==> src/rtl/wb_pkg.sv <==
// Shared encodings and types for the WB-stage write-port scheduler.
package wb_pkg;

  typedef enum logic [1:0] {
    WBSRC_ALU  = 2'b00,
    WBSRC_MEM  = 2'b01,
    WBSRC_PCP4 = 2'b10,
    WBSRC_IM   = 2'b11
  } wbsrc_e;

  typedef enum logic {
    IDLE  = 1'b0,
    DW_HI = 1'b1
  } wb_state_e;

  typedef struct packed {
    logic        fp;
    logic [4:0]  dst;
    logic [31:0] data;
  } fu_entry_t;

endpackage

==> src/rtl/wb_fu_fifo.sv <==
// Two-entry FIFO holding FP-unit results until a regfile write port is free.
import wb_pkg::*;

module wb_fu_fifo (
  input  logic      clk,
  input  logic      rst,
  input  logic      push,
  input  fu_entry_t wdata,
  input  logic      pop,
  output fu_entry_t head,
  output logic      empty,
  output logic      full
);

  fu_entry_t  mem [2];
  logic       wr_ptr;
  logic       rd_ptr;
  logic [1:0] count;

  // When full, wr_ptr == rd_ptr: a simultaneous pop reads the old head this
  // cycle while the push overwrites that same slot at the edge.
  always_ff @(posedge clk or posedge rst) begin
    if (rst) begin
      wr_ptr <= 1'b0;
      rd_ptr <= 1'b0;
      count  <= '0;
      mem[0] <= '0;
      mem[1] <= '0;
    end else begin
      if (push) begin
        mem[wr_ptr] <= wdata;
        wr_ptr      <= ~wr_ptr;
      end
      if (pop) rd_ptr <= ~rd_ptr;
      count <= count + 2'(push) - 2'(pop);
    end
  end

  assign head  = mem[rd_ptr];
  assign empty = (count == 2'd0);
  assign full  = (count == 2'd2);

endmodule

==> src/rtl/wb_port_scheduler.sv <==
// WB-stage owner of the INT and FP regfile write ports: muxes MEM/WB data,
// splits FP double-word writes into two beats and interleaves FP-unit results.
import wb_pkg::*;

module wb_port_scheduler #(
  parameter int STARVE_LIMIT = 4
) (
  input  logic        clk,
  input  logic        rst,
  input  logic        iWrite,
  input  logic        iFloat,
  input  logic        iDW,
  input  logic [1:0]  iWBsrc,
  input  logic [4:0]  iDstReg,
  input  logic [31:0] iALUout1,
  input  logic [31:0] iALUout2,
  input  logic [31:0] iMemOut1,
  input  logic [31:0] iMemOut2,
  input  logic [31:0] iPcp4,
  input  logic [31:0] iIm,
  input  logic        iFuValid,
  input  logic        iFuFloat,
  input  logic [4:0]  iFuDst,
  input  logic [31:0] iFuData,
  output logic        oFuReady,
  output logic        oIntWe,
  output logic [4:0]  oIntAddr,
  output logic [31:0] oIntData,
  output logic        oFpWe,
  output logic [4:0]  oFpAddr,
  output logic [31:0] oFpData,
  output logic        oStall
);

  localparam int CW = $clog2(STARVE_LIMIT + 1);

  wb_state_e   state_q, state_d;
  logic [CW-1:0] starve_q, starve_d;

  fu_entry_t   head;
  fu_entry_t   fu_in;
  logic        fifo_empty, fifo_full;
  logic        push, pop;
  logic        grant, forced, contended;
  logic        pipe_int, pipe_fp;
  logic [31:0] low_data, hi_data;

  assign fu_in    = '{fp: iFuFloat, dst: iFuDst, data: iFuData};
  assign oFuReady = !rst && (!fifo_full || pop);
  assign push     = iFuValid && oFuReady;

  wb_fu_fifo u_fifo (
    .clk   (clk),
    .rst   (rst),
    .push  (push),
    .wdata (fu_in),
    .pop   (pop),
    .head  (head),
    .empty (fifo_empty),
    .full  (fifo_full)
  );

  always_comb begin
    low_data = iALUout1;
    case (wbsrc_e'(iWBsrc))
      WBSRC_ALU:  low_data = iALUout1;
      WBSRC_MEM:  low_data = iMemOut1;
      WBSRC_PCP4: low_data = iPcp4;
      WBSRC_IM:   low_data = iIm;
      default:    low_data = iALUout1;
    endcase
    hi_data = (wbsrc_e'(iWBsrc) == WBSRC_MEM) ? iMemOut2 : iALUout2;
  end

  always_ff @(posedge clk or posedge rst) begin
    if (rst) begin
      state_q  <= IDLE;
      starve_q <= '0;
    end else begin
      state_q  <= state_d;
      starve_q <= starve_d;
    end
  end

  always_comb begin
    state_d   = state_q;
    oIntWe    = 1'b0;
    oIntAddr  = '0;
    oIntData  = '0;
    oFpWe     = 1'b0;
    oFpAddr   = '0;
    oFpData   = '0;
    oStall    = 1'b0;
    grant     = 1'b0;
    forced    = 1'b0;
    contended = 1'b0;
    pipe_int  = iWrite && !iFloat;
    pipe_fp   = iWrite && iFloat;

    if (!rst) begin
      if (state_q == DW_HI) begin
        oFpWe   = 1'b1;
        oFpAddr = iDstReg + 5'd1;
        oFpData = hi_data;
        state_d = IDLE;
        grant   = !fifo_empty && !head.fp;
      end else begin
        contended = !fifo_empty && (head.fp ? pipe_fp : pipe_int);
        if (!fifo_empty && !contended) begin
          grant = 1'b1;
        end else if (contended && starve_q == CW'(STARVE_LIMIT)) begin
          grant  = 1'b1;
          forced = 1'b1;
          oStall = 1'b1;
        end
        // A forced grant swallows the pipeline write; the stall replays it.
        if (!forced) begin
          if (pipe_fp) begin
            oFpWe   = 1'b1;
            oFpAddr = iDstReg;
            oFpData = low_data;
            if (iDW) begin
              oStall  = 1'b1;
              state_d = DW_HI;
            end
          end else if (pipe_int && iDstReg != 5'd0) begin
            oIntWe   = 1'b1;
            oIntAddr = iDstReg;
            oIntData = low_data;
          end
        end
      end

      if (grant) begin
        if (head.fp) begin
          oFpWe   = 1'b1;
          oFpAddr = head.dst;
          oFpData = head.data;
        end else if (head.dst != 5'd0) begin
          oIntWe   = 1'b1;
          oIntAddr = head.dst;
          oIntData = head.data;
        end
      end
    end

    pop = grant;

    starve_d = starve_q;
    if (fifo_empty || grant)
      starve_d = '0;
    else if (starve_q != CW'(STARVE_LIMIT))
      starve_d = starve_q + CW'(1);
  end

endmodule
==> config.mk <==
export PLATFORM = ihp-sg13g2
export DESIGN_NAME = wb_port_scheduler
export DESIGN_NICKNAME = d
export VERILOG_FILES = /design/src/rtl/wb_pkg.sv /design/src/rtl/wb_fu_fifo.sv /design/src/rtl/wb_port_scheduler.sv
export SDC_FILE = /design/constraint.sdc
export NUM_CORES = 1
export LEC_CHECK = 0
export BUFFER_PORTS_ARGS = -buffer_cell sg13g2_buf_2
export CAP_MARGIN = 15
export CORE_ASPECT_RATIO = 0.7
export CORE_UTILIZATION = 40
export CTS_CLUSTER_SIZE = 7
export DETAILED_ROUTE_END_ITERATION = 6
export PLACE_DENSITY = 0.68
export SLEW_MARGIN = 15
export SYNTH_ARGS = -nofsm -noshare
export SYNTH_HDL_FRONTEND = slang
export SYNTH_SLANG_ARGS = --single-unit
==> constraint.sdc <==
create_clock -name clk -period 3 [get_ports clk]
set_input_delay 0.3 -clock clk [delete_from_list [all_inputs] [get_ports clk]]
set_output_delay 0.3 -clock clk [all_outputs]
set_load 0.01 [all_outputs]
Word-level counts from Yosys, hierarchy flattened:

Cells that the tools add are included.

* register bits after elaboration: 84
* latch bits: 0
* RAM bits: 0
* ROM bits: 0
* input bits: 243
* output and inout port bits: 78
* memories kept: 0

* add/subtract/negate cells: 4
* multipliers: 0
* divide/modulo/power cells: 0
* $lt $le $gt $ge: 3
* equal/unequal tests: 6
* shift operators: 0
* multiplexer cells: 70
* bitwise logic cells: 4
* reduce and logical (&&, ||, !) cells: 23

Operators by type and width (number)
* 2-to-1 mux 32 bit: 15
* 2-to-1 mux 38 bit: 4
* case mux 32 bit (4 select lines): 1
* bitwise mux 76 bit: 1
* 2-to-1 mux 5 bit: 14
* demux 38 bit (select 1 bit): 1
* 2-to-1 mux 1 bit: 32
* logical AND 1 bit: 10
* nonzero test 5 bit: 2
* == test 2 bit (second input constant): 3
* logical NOT 1 bit: 6
* 2-to-1 mux 3 bit: 2
* adder 5 x 1 -> 5 bit (second input constant): 1
* >= comparator 2 bit (second input constant): 2
* logical NOT 2 bit: 2
* NOT 1 -> 2 bit: 2
* adder 3 x 1 -> 3 bit (second input constant): 1
* == test 3 bit (second input constant): 1
* inequality test 3 bit (second input constant): 1
* adder 2 x 1 -> 2 bit: 1
* == test 2 x 1 -> 1 bit (second input constant): 1
* logical OR 1 bit: 2
* less-than comparator 2 x 1 -> 1 bit (second input constant): 1
* NOT 1 bit: 2
* other kinds (2): 2

Logic depth before layout (Yosys ltp):

Gate-level depths: netlist of the first run.

* depth after elaboration: 17
* depth in mapped cells: 10

Modules after synthesis:

Synthesis of the first run repeated with hierarchy kept, for this count alone.

* cell total of the unflattened synthesis: 606
* area total of the unflattened synthesis: 11551.9 µm²

Modules (own cells, without submodules)
* wb_fu_fifo: instances 1, cells each 219, area an instance 6330.4 µm²
* wb_port_scheduler: instances 1, cells each 387, area an instance 5221.5 µm²

Worst setup path after synthesis of the first run:

OpenSTA, ideal clock, no wires.

* kind: input -> output
* from: input rst
* to: output oFpData[23]
* arrival: 1980 ps
* required time: 2700 ps
* path slack: 720 ps
* stages: 4
* buffers on the path: 1
* path through: inv_1 -> buf_1 -> o21ai_1 -> a21oi_1

* longest elaborated chain between the ends: 1

Ends and longest elaborated chain
* from (decl): line wb_port_scheduler.sv:9 `input logic rst,`
* 2-to-1 mux 32 bit: line wb_port_scheduler.sv:100 `if (!rst) begin`
* to (decl): line wb_port_scheduler.sv:31 `output logic [31:0] oFpData,`

No other way between the ends.

Final worst setup path of the first run:

* from: register starve_q[2]
* to: output oIntData[22]

* longest elaborated chain between the ends: 12

Ends and longest elaborated chain
* from (decl): line wb_port_scheduler.sv:38 `logic [CW-1:0] starve_q, starve_d;`
* from (signal assigned): line wb_port_scheduler.sv:81 `starve_q <= starve_d;`
* == test 3 bit *: line wb_port_scheduler.sv:111 `end else if (contended && starve_q == CW'(STARVE_LIMIT)) begin`
* logical AND 1 bit *: line wb_port_scheduler.sv:111
* 2-to-1 mux 1 bit *: line wb_port_scheduler.sv:111
* 2-to-1 mux 1 bit: line wb_port_scheduler.sv:109 `if (!fifo_empty && !contended) begin`
* 2-to-1 mux 1 bit: line wb_port_scheduler.sv:101 `if (state_q == DW_HI) begin`
* 2-to-1 mux 1 bit: line wb_port_scheduler.sv:100
* 2-to-1 mux 32 bit: line wb_port_scheduler.sv:117 `if (!forced) begin`
* 2-to-1 mux 32 bit: line wb_port_scheduler.sv:101
* 2-to-1 mux 32 bit: line wb_port_scheduler.sv:139 `end else if (head.dst != 5'd0) begin`
* 2-to-1 mux 32 bit: line wb_port_scheduler.sv:135 `if (head.fp) begin`
* 2-to-1 mux 32 bit *: line wb_port_scheduler.sv:134 `if (grant) begin`
* 2-to-1 mux 32 bit *: line wb_port_scheduler.sv:100
* to (decl): line wb_port_scheduler.sv:28 `output logic [31:0] oIntData,`

Every way passes the cells marked *; elsewhere a longest branch is shown, timed or not. The select of a mux whose other input is x is not followed.

==> flow_summary.yaml, run 1 <==
status:
  status: "complete, but fails checks"
  violations: "max-fanout violations"
synthesis:
  yosysMostFrequentCell: "mux2_1"
  avgSynthCellArea_um2: 18.02
  synth_top_cell_by_area: "dfrbpq_1"
  synth_warnings: 1
  synth-main-ff-cell: "dfrbpq_1"
  yosys.area.top_type_share_pct: 35.74
  synthesis.nets: 882
  ys_types: 29
  netlist_area_um2: 11520
  synth_common_cells: "153 x mux2_1, 84 x dfrbpq_1, 71 x a21oi_1, 47 x buf_1, 43 x nand2_1"
  synth_area_leaders: "dfrbpq_1 36%, mux2_1 24%, mux4_1 11%"
  synth_comb_area_leader: "multiplexers"
  synth_compound_area_share_pct: 13.13
  synth_cells: 639
  muxShareOfSynthArea_pct: 34.70
  synth-simple-area-share_pct: 9.439
  yosys.area_share.xor_xnor_pct: 0.8824
  synth.yosys.seq_area_share_pct: 35.74
  synth-seq-cells: 84
critical_path:
  cp.arrival_ns: 2.10
  cp-end-kind: "primary output"
  critPathMaxFanout: 8
  critPathKind: "reg2out"
  start_kind: "register"
  r2r-start: "state_q$_DFFE_PP0N_"
  startpoint: "starve_q[2]$_DFFE_PP0P_"
  critPathRequiredTime_ns: 2.70
sta:
  tightest_slew_ns: 0.4724
  final-setup-viol-count: 0
  hold_ws_ns: 0.1979
  fin_ws_ns: 0.6035
  fmax_mhz: 417.3
  maxSlewHeadroom_pct: 81.16
  final_hold_viol_count: 0
  skew_ns: 0.002728
  fin_crit_ns: 2.397
  tns_ns: 0
  rsz0062_at_grt: "false"
  slew_viol_final: 0
  fin_crit_sh_pct: 79.88
  drv_fanout: 1
floorplan:
  dieWidth_um: 237.8
  initial_utilization_pct: 40.75
  pin_count: 321
  die_y_um: 177.0
  die-area_um2: 42080
  core-area_um2: 28260
  n_tap_cell: 0
  placementRows: 37
global_route:
  grt_max_degree: 17
  overflow: 0
  grt_use_total_pct: 10.61
  grt_pass1_vias: 6847
  antenna_found_initial: 0
  grt_pass1_wl_mm: 50.80
detailed_routing:
  ant_nets: 0
  vias_per_cell: 6.124
  wl_metal2_mm: 17.04
  drt_iter0_drc: 226
  vias: 6197
  wl_per_cell_um: 34.11
  drc: 0
  dr_wl_metal4_um: 327
  drtPass1Iterations: 4
  drt-total-wl_mm: 34.52
  metal3_length_mm: 17.15
power_and_ir_drop:
  power_density_nw_per_um2: 373.9
  power_mw: 5.706
  p_leak_nw: 916.6
  peakVddDrop_mv: 5.035
final_layout:
  drive_above_1_share_pct: 34.09
  antennaDiodeCount: 0
  final_nets: 1245
  area_growth_pct: 32.52
clock_network:
  clock_latency_ns: 0.29
  cts_resized: 0
  ctsHoldBuffers: 0
  cts_tree: "done"
  htreeDepth: 4
  clock_path_buffers: 2
  cts_setup_buffers: 0
  cts_root_buf: "buf_8"
  clk_pin_slew_worst_paths_ns: 0.03
  cts.sinks: 84
  cts_buffers: 17
place:
  pre_cts_slack_ns: 0.8403
  dp_hpwl_mm: 29.09
  io_buffers: 320
  gp_congestion: 0.6309
run:
  drv_cap: 0
worst_hold_path:
  holdCritStartpoint: "iDW"
  worstHoldPathType: "in2reg"
-- state kept, by name, indices dropped and copies added, names as in the netlist --
name,flops
state_q,1
u_fifo.count,2
u_fifo.mem,76
u_fifo.wr_ptr,1
u_fifo.rd_ptr,1
starve_q,3
-- kinds of logic after synthesis --
group                     after synthesis
xor gates and xnor gates                7
AOI/OAI and AO/OA                     155
and+or+nand+nor                       130
muxes                                 185
buffers and inverters                  78
DFF                                    84
-- cells in the final DEF (no fill, tap or decap), types with 5 or more instances in the layout --
cell type  netlist  routed
buf_1           47      87
nand2_1         43      43
mux2_1         153     153
dfrbpq_1        84      84
buf_16           0      16
a21oi_1         71      71
o21ai_1         39      39
buf_2           11     325
nor3_1           5       5
nor4_1           5       5
inv_1           10      22
nand3_1         37      37
nor2_1          23      23
xnor2_1          5       5
a22oi_1         37      37
mux4_1          32      32
-- worst max-delay path, cell delays in order, from the launching register on --
cell and delay [ns]:
dfrbpq_1 0.20, nor2b_1 0.21, nand2_1 0.10, a221oi_1 0.40
buf_1 0.33, buf_1 0.23, nand3_1 0.11, a21oi_1 0.11
buf_2 0.11
-- cell type report --
class,count,area [um2]
Multi-Input combinational cell,477,6697
Fill cell,1594,13000
Inverter,10,54.43
Sequential cell,84,4115
Clock buffer,17,749.3
Timing Repair Buffer,412,3580
Clock inverter,12,65.32
-- metrics by stage --
stage	cell area (um2)	util (%)	std cells
floorplan	11520	-	639
global placement	14450	51.11	983
detailed placement	14450	51.11	983
finish	15260	54.00	1012
global route	15260	54.00	1012
CTS	15260	54.00	1012
-- power breakdown --
group          switching [mW]  internal (mW)
logic                   0.995           1.07
registers               0.203           2.26
clock network           0.362          0.809
total                    1.56           4.14
-- layer usage --
| metal | vias up | part of all wire (%) | GRT usage, % |
|---|---|---|---|
| Metal5 | - | 0 | 0 |
| Metal4 | 0 | 0.95 | 0 |
| Metal3 | 66 | 50 | 19.14 |
| Metal2 | 2914 | 49 | 23.77 |
| Metal1 | 3217 | - | - |
-- worst paths after layout --
check	to	slack (ns)	cells after the start
setup reg to reg	u_fifo.mem[31]$_DFFE_PP0P_	0.92	9
setup / recovery	oIntData[22]	0.60	8
min in group asynchronous	starve_q[2]$_DFFE_PP0P_	0.76	4
max in group asynchronous	u_fifo.mem[58]$_DFFE_PP0P_	1.65	6
hold reg to reg	u_fifo.wr_ptr$_DFFE_PP0P_	0.31	1
hold / removal	state_q$_DFFE_PP0N_	0.20	3
Power figures use the tool's default switching activity.
==> run 2: changes to the inputs <==
- PLACE_DENSITY: 0.68 -> 0.71
- clock period: 3 -> 2.08 ns (I/O delays scaled with it)
==> run 2 against run 1 <==
  * The flow still finishes with violations (max-fanout violations)
  * Register-to-register slack got worse by 0.52 ns
  * Global-route usage rose by 0.19 points
  * Critical path depth rose by 1
  * Flip-flop and latch count did not move
  * Worst hold slack got worse by 0.10 ns
  * Count of clock-buffer cells in the layout did not move
  * Clock power rose by 44%
  * Utilization rose by 0.35 points
  * Total power rose by 45%
  * Worst setup slack got worse by 0.49 ns
  * Sequential power rose by 45%
  * Non-clock buffer count rose by 9
  * Largest cell class unchanged
  * Largest power group unchanged
==> flow_summary.yaml, run 2 (synthesis gave the netlist of run 1 again) <==
detailed_routing:
  vias: 6397
  drt-total-wl_mm: 35.26
  drt_iter0_drc: 269
  ant_nets: 0
  top_layer: "Metal5"
  dr_wl_metal4_um: 564
  metal3_length_mm: 17.03
  drc: 0
  vias_per_cell: 6.265
  wl_per_cell_um: 34.53
  drtPass1Iterations: 4
  wl_metal2_mm: 17.66
floorplan:
  core-area_um2: 28260
  die_y_um: 177.0
  die-area_um2: 42080
  n_tap_cell: 0
  initial_utilization_pct: 40.75
  placementRows: 37
  pin_count: 321
  dieWidth_um: 237.8
critical_path:
  critPathMostFrequentCell: "buf_2"
  cp.arrival_ns: 1.76
  critical-path-max-stage-delay_ns: 0.21
  cp_slowest_cell: "nor2b_1"
  crit_chain: "nor2b_1 -> nand2_1 -> a221oi_1 -> buf_2 -> buf_1 -> buf_2 -> nand3_1 -> a21oi_1 -> buf_2"
  r2r-end: "u_fifo.mem[33]$_DFFE_PP0P_"
  critPathMaxFanout: 8
  r2r-start: "u_fifo.rd_ptr$_DFFE_PP0P_"
  cp-end-kind: "primary output"
  reg2reg_depth: 6
  critPathRequiredTime_ns: 1.87
  critPathKind: "reg2out"
  start_kind: "register"
  worst-r2r-setup-slack_ns: 0.40
global_route:
  overflow: 0
  grt_pass1_wl_mm: 51.75
  antenna_found_initial: 0
  grt_max_degree: 17
  grt_use_total_pct: 10.80
  grt_pass1_vias: 6914
final_layout:
  top_register: "u_fifo.mem"
  fin_area_um2: 15360
  drive_above_1_share_pct: 35.16
  layout_common_cells: "337 x buf_2, 153 x mux2_1, 84 x buf_1, 84 x dfrbpq_1, 71 x a21oi_1"
  layout_commonest_cell: "buf_2"
  final_nets: 1254
  largest_reg_flops: 76
  area_growth_pct: 33.39
  antennaDiodeCount: 0
  largestRegisters: "u_fifo.mem: 76 flops, starve_q: 3 flops, u_fifo.count: 2 flops"
power_and_ir_drop:
  seq_power_share_pct: 43.0
  p_leak_nw: 914.6
  power.internal_mw: 6.007
  switchingPower_mw: 2.272
  combPwrFrac_pct: 36.7
  power_density_nw_per_um2: 539.0
  peakVddDrop_mv: 11.22
  clock_power_share_pct: 20.4
  sw_frac_of_total_pct: 27.44
status:
  status: "complete, but fails checks"
  violations: "max-fanout violations"
clock_network:
  clock_path_buffers: 2
  cts_tree: "done"
  clk_pin_slew_worst_paths_ns: 0.03
  clock_latency_ns: 0.30
  cts_root_buf: "buf_8"
  cts_buffers: 17
  cts.sinks: 84
  htreeDepth: 4
sta:
  final_hold_viol_count: 0
  skew_ns: 0.005285
  drv_fanout: 1
  fin_crit_sh_pct: 94.38
  final-setup-viol-count: 0
  maxSlewHeadroom_pct: 83.05
  fin_ws_ns: 0.1170
  fin_crit_ns: 1.963
  fmax_mhz: 509.4
  slew_viol_final: 0
  tightest_slew_ns: 0.4250
place:
  pre_cts_slack_ns: 0.3555
  io_buffers: 320
  dpl_cell_area_um2: 14510
  gp_congestion: 0.6441
  dp_hpwl_mm: 30.10
worst_hold_path:
  worstHoldEndpoint: "state_q$_DFFE_PP0N_"
  worstHoldPathType: "in2reg"
  min_path_cells: 3
  holdCritStartpoint: "iDW"
run:
  drv_cap: 0
[run 2: changes by cell type in the layout (fill, tap and decap cells not counted)]
cell | before | now
buf_1 | 87 | 84
buf_2 | 325 | 337
nor4_1 | 5 | 4
nor4_2 | 0 | 1
or3_1 | 1 | 0
or3_2 | 0 | 1
[run 2: how the worst max path moves through the flow]
stage | start | end | depth (start not counted)
2_1_floorplan | iWBsrc[1] | oFpData[10] | 5
3_5_place_dp | starve_q[2]$_DFFE_PP0P_ | oIntData[9] | 8
3_3_place_gp | starve_q[2]$_DFFE_PP0P_ | oIntData[12] | 8
5_1_grt | starve_q[2]$_DFFE_PP0P_ | oIntData[13] | 9
6_report | starve_q[2]$_DFFE_PP0P_ | oIntData[13] | 9
4_1_cts | u_fifo.rd_ptr$_DFFE_PP0P_ | oIntData[25] | 8
[run 2: power groups by stage]
| stage | Clock [mW] | Sequential (mW) | Combinational [mW] |
|---|---|---|---|
| 2_1_floorplan | 0 | 3.46 | 2.15 |
| 3_3_place_gp | 0 | 3.55 | 2.95 |
| 3_5_place_dp | 0 | 3.57 | 2.98 |
| 4_1_cts | 1.71 | 3.56 | 3.00 |
| 5_1_grt | 1.78 | 3.62 | 3.28 |
| 6_report | 1.69 | 3.56 | 3.04 |
[run 2: per-stage QoR]
| step | hold slack, ns | util, % | TNS (ns) | power, mW | std cells |
|---|---|---|---|---|---|
| 6_report | 0.09664 | 54.35 | 0 | 8.279 | 1021 |
| 5_1_grt | 0.08079 | 54.35 | -0.1665 | 8.687 | 1021 |
| 4_1_cts | 0.07205 | 54.23 | 0 | 8.272 | 1020 |
| 3_5_place_dp | 0.2968 | 51.34 | 0 | 6.554 | 991 |
| 3_3_place_gp | 0.2885 | 51.34 | 0 | 6.506 | 991 |
| 2_1_floorplan | 0.2711 | - | 0 | 5.610 | 639 |
[run 2: metal layers]
metal   vias up  GRT usage (%)
Metal5        -              0
Metal4        4        0.05282
Metal3      103          18.82
Metal2     3052          25.01
Metal1     3238              -
[run 2: timing repair]
action                     4_1_cts  5_1_grt
hold buffers                     0        0
resized for setup                0        9
setup buffers                    0        1
setup endpoints to repair        0       35
[run 2: area by class of cell]
class | instances | area, um2
clock inverters | 12 | 65.32
fillers | 1588 | 12900
multi-input cells | 477 | 6710
repair buffers | 421 | 3667
inverters | 10 | 54.43
clock buffers | 17 | 749.3
flip-flops and latches | 84 | 4115
[run 2: critical path, delay by kind of cell, from the launching register on]
kind	cells	cell delay [ns]
and+or+nand+nor	3	0.40
DFF	1	0.20
AOI/OAI and AO/OA	2	0.28
buffers and inverters	4	0.58
==> run 3: changes to the inputs <==
- PLACE_DENSITY: 0.71 -> 0.68
- clock period: 2.08 -> 2.4 ns (I/O delays scaled with it)
==> run 3 against run 2 <==
  * The flow still finishes with violations (max-fanout violations)
  * Clock power fell by 13%
  * Non-clock buffer count rose by 4
  * Utilization rose by 0.17 points
  * Routed wire length barely moved
  * Combinational power fell by 13%
  * Critical path type unchanged
  * Largest cell class unchanged
==> flow_summary.yaml, run 3 (synthesis gave the netlist of run 1 again) <==
status:
  status: "complete, but fails checks"
  violations: "max-fanout violations"
sta:
  tightest_slew_ns: 0.5025
  rsz0062_at_grt: "false"
  tns_ns: 0
  slew_viol_final: 0
  final-setup-viol-count: 0
  fin_crit_sh_pct: 92.33
  fmax_mhz: 451.3
  drv_fanout: 1
  fin_crit_ns: 2.216
  final_hold_viol_count: 0
  maxSlewHeadroom_pct: 79.96
  skew_ns: 0.008862
final_layout:
  area_growth_pct: 33.80
  antennaDiodeCount: 0
  nFillCells: 1628
  layout_commonest_cell: "buf_2"
  final_nets: 1258
  largest_reg_flops: 76
  finish.utilization_pct: 54.52
  largestRegisters: "u_fifo.mem: 76 flops, starve_q: 3 flops, u_fifo.count: 2 flops"
  layout_common_cells: "327 x buf_2, 153 x mux2_1, 94 x buf_1"
  top_register: "u_fifo.mem"
  drive_above_1_share_pct: 34.34
place:
  dp_hpwl_mm: 29.89
  gp_congestion: 0.6365
  io_buffers: 320
floorplan:
  pin_count: 321
  die-area_um2: 42080
  core-area_um2: 28260
  die_y_um: 177.0
  initial_utilization_pct: 40.75
  dieWidth_um: 237.8
  n_tap_cell: 0
  placementRows: 37
detailed_routing:
  ant_nets: 0
  drtPass1Iterations: 4
  drt-total-wl_mm: 35.24
  vias_per_cell: 6.166
  drc: 0
  wl_per_cell_um: 34.38
  drt_iter0_drc: 345
  vias: 6320
power_and_ir_drop:
  p_leak_nw: 902.6
  power_density_nw_per_um2: 466.7
  power_mw: 7.192
  peakVddDrop_mv: 6.781
global_route:
  grt_use_total_pct: 10.71
  grt_max_degree: 17
  grt_pass1_vias: 6908
  overflow: 0
  antenna_found_initial: 0
  grt_pass1_wl_mm: 50.63
clock_network:
  cts_root_buf: "buf_8"
  htreeDepth: 4
  ctsHoldBuffers: 0
  clock_path_buffers: 2
  clock_latency_ns: 0.30
  cts_tree: "done"
  cts_buffers: 17
  cts.sinks: 84
  clk_pin_slew_worst_paths_ns: 0.03
critical_path:
  cp_slowest_cell: "dfrbpq_1"
  critPathKind: "reg2out"
  critPathMaxFanout: 8
  critPathMostFrequentCell: "buf_1"
  critical-path-max-stage-delay_ns: 0.24
  cp-end-kind: "primary output"
  cp.arrival_ns: 1.98
  critPathRequiredTime_ns: 2.16
  crit_chain: "buf_1 -> buf_1 -> buf_1 -> buf_1 -> mux2_1 -> nand3_1 -> a21oi_1 -> buf_2"
  start_kind: "register"
worst_hold_path:
  worstHoldPathType: "in2reg"
run:
  drv_cap: 0
[run 3: cell types whose count changed in the layout (fill, tap and decap cells not counted), sizes merged]
cell / delta
buf: +4
[run 3: layer usage]
metal / global-route usage [%] / routed length [um] / up-vias
Metal5: 0 / 46 / -
Metal4: 0 / 703 / 2
Metal3: 18.98 / 17180 / 109
Metal2: 24.43 / 17320 / 2974
Metal1: - / - / 3235
[run 3: repair_timing]
| item | CTS | global route |
|---|---|---|
| endpoints found under the hold margin | 0 | 0 |
| endpoints found under the setup margin | 11 | 14 |
| gates resized for setup | 1 | 0 |
| setup buffers | 0 | 3 |
| cloned | 0 | 0 |
| pin swaps | 0 | 1 |
[run 3: report_power, final]
| part | total [mW] | internal [mW] | switching, mW |
|---|---|---|---|
| Clock | 1.47 | 1.01 | 0.460 |
| Sequential | 3.08 | 2.83 | 0.251 |
| Combinational | 2.64 | 1.38 | 1.26 |
[run 3: cell type report]
class	instances	area, um2	share of cell area [%]
Clock buffer	17	749.3	4.863
Clock inverter	12	65.32	0.4239
Inverter	10	54.43	0.3533
Multi-Input combinational cell	477	6708	43.54
Sequential cell	84	4115	26.71
Timing Repair Buffer	425	3716	24.12
[run 3: final timing paths]
kind	slack (ns)	to	cells past startpoint	start
worst min-delay path	0.13	state_q$_DFFE_PP0N_	3	iDW
worst max-delay path	0.18	oIntData[19]	8	u_fifo.rd_ptr$_DFFE_PP0P_
max in group asynchronous	1.20	u_fifo.mem[22]$_DFFE_PP0P_	6	rst
worst min register to register	0.29	u_fifo.wr_ptr$_DFFE_PP0P_	1	u_fifo.wr_ptr$_DFFE_PP0P_
min in group asynchronous	0.46	u_fifo.mem[70]$_DFFE_PP0P_	3	rst
worst max register to register	0.61	u_fifo.mem[25]$_DFFE_PP0P_	7	u_fifo.rd_ptr$_DFFE_PP0P_
[run 3: critical path: cells and delay by family (launching register included)]
kind	cells	cell delay [ns]
buffers and inverters	5	1.07
DFF	1	0.24
muxes	1	0.17
AOI/OAI and AO/OA	1	0.11
and+or+nand+nor	1	0.09
[run 3: stage by stage]
stage	cells	area [um2]	hold WS (ns)	setup WS (ns)
6_report	1025	15410	0.1344	0.1840
5_1_grt	1025	15410	0.1214	0.01116
4_1_cts	1022	15380	0.1126	0.1608
3_5_place_dp	993	14560	0.2910	0.3094
3_3_place_gp	993	14560	0.2878	0.3475
2_1_floorplan	639	11520	0.2711	0.2404
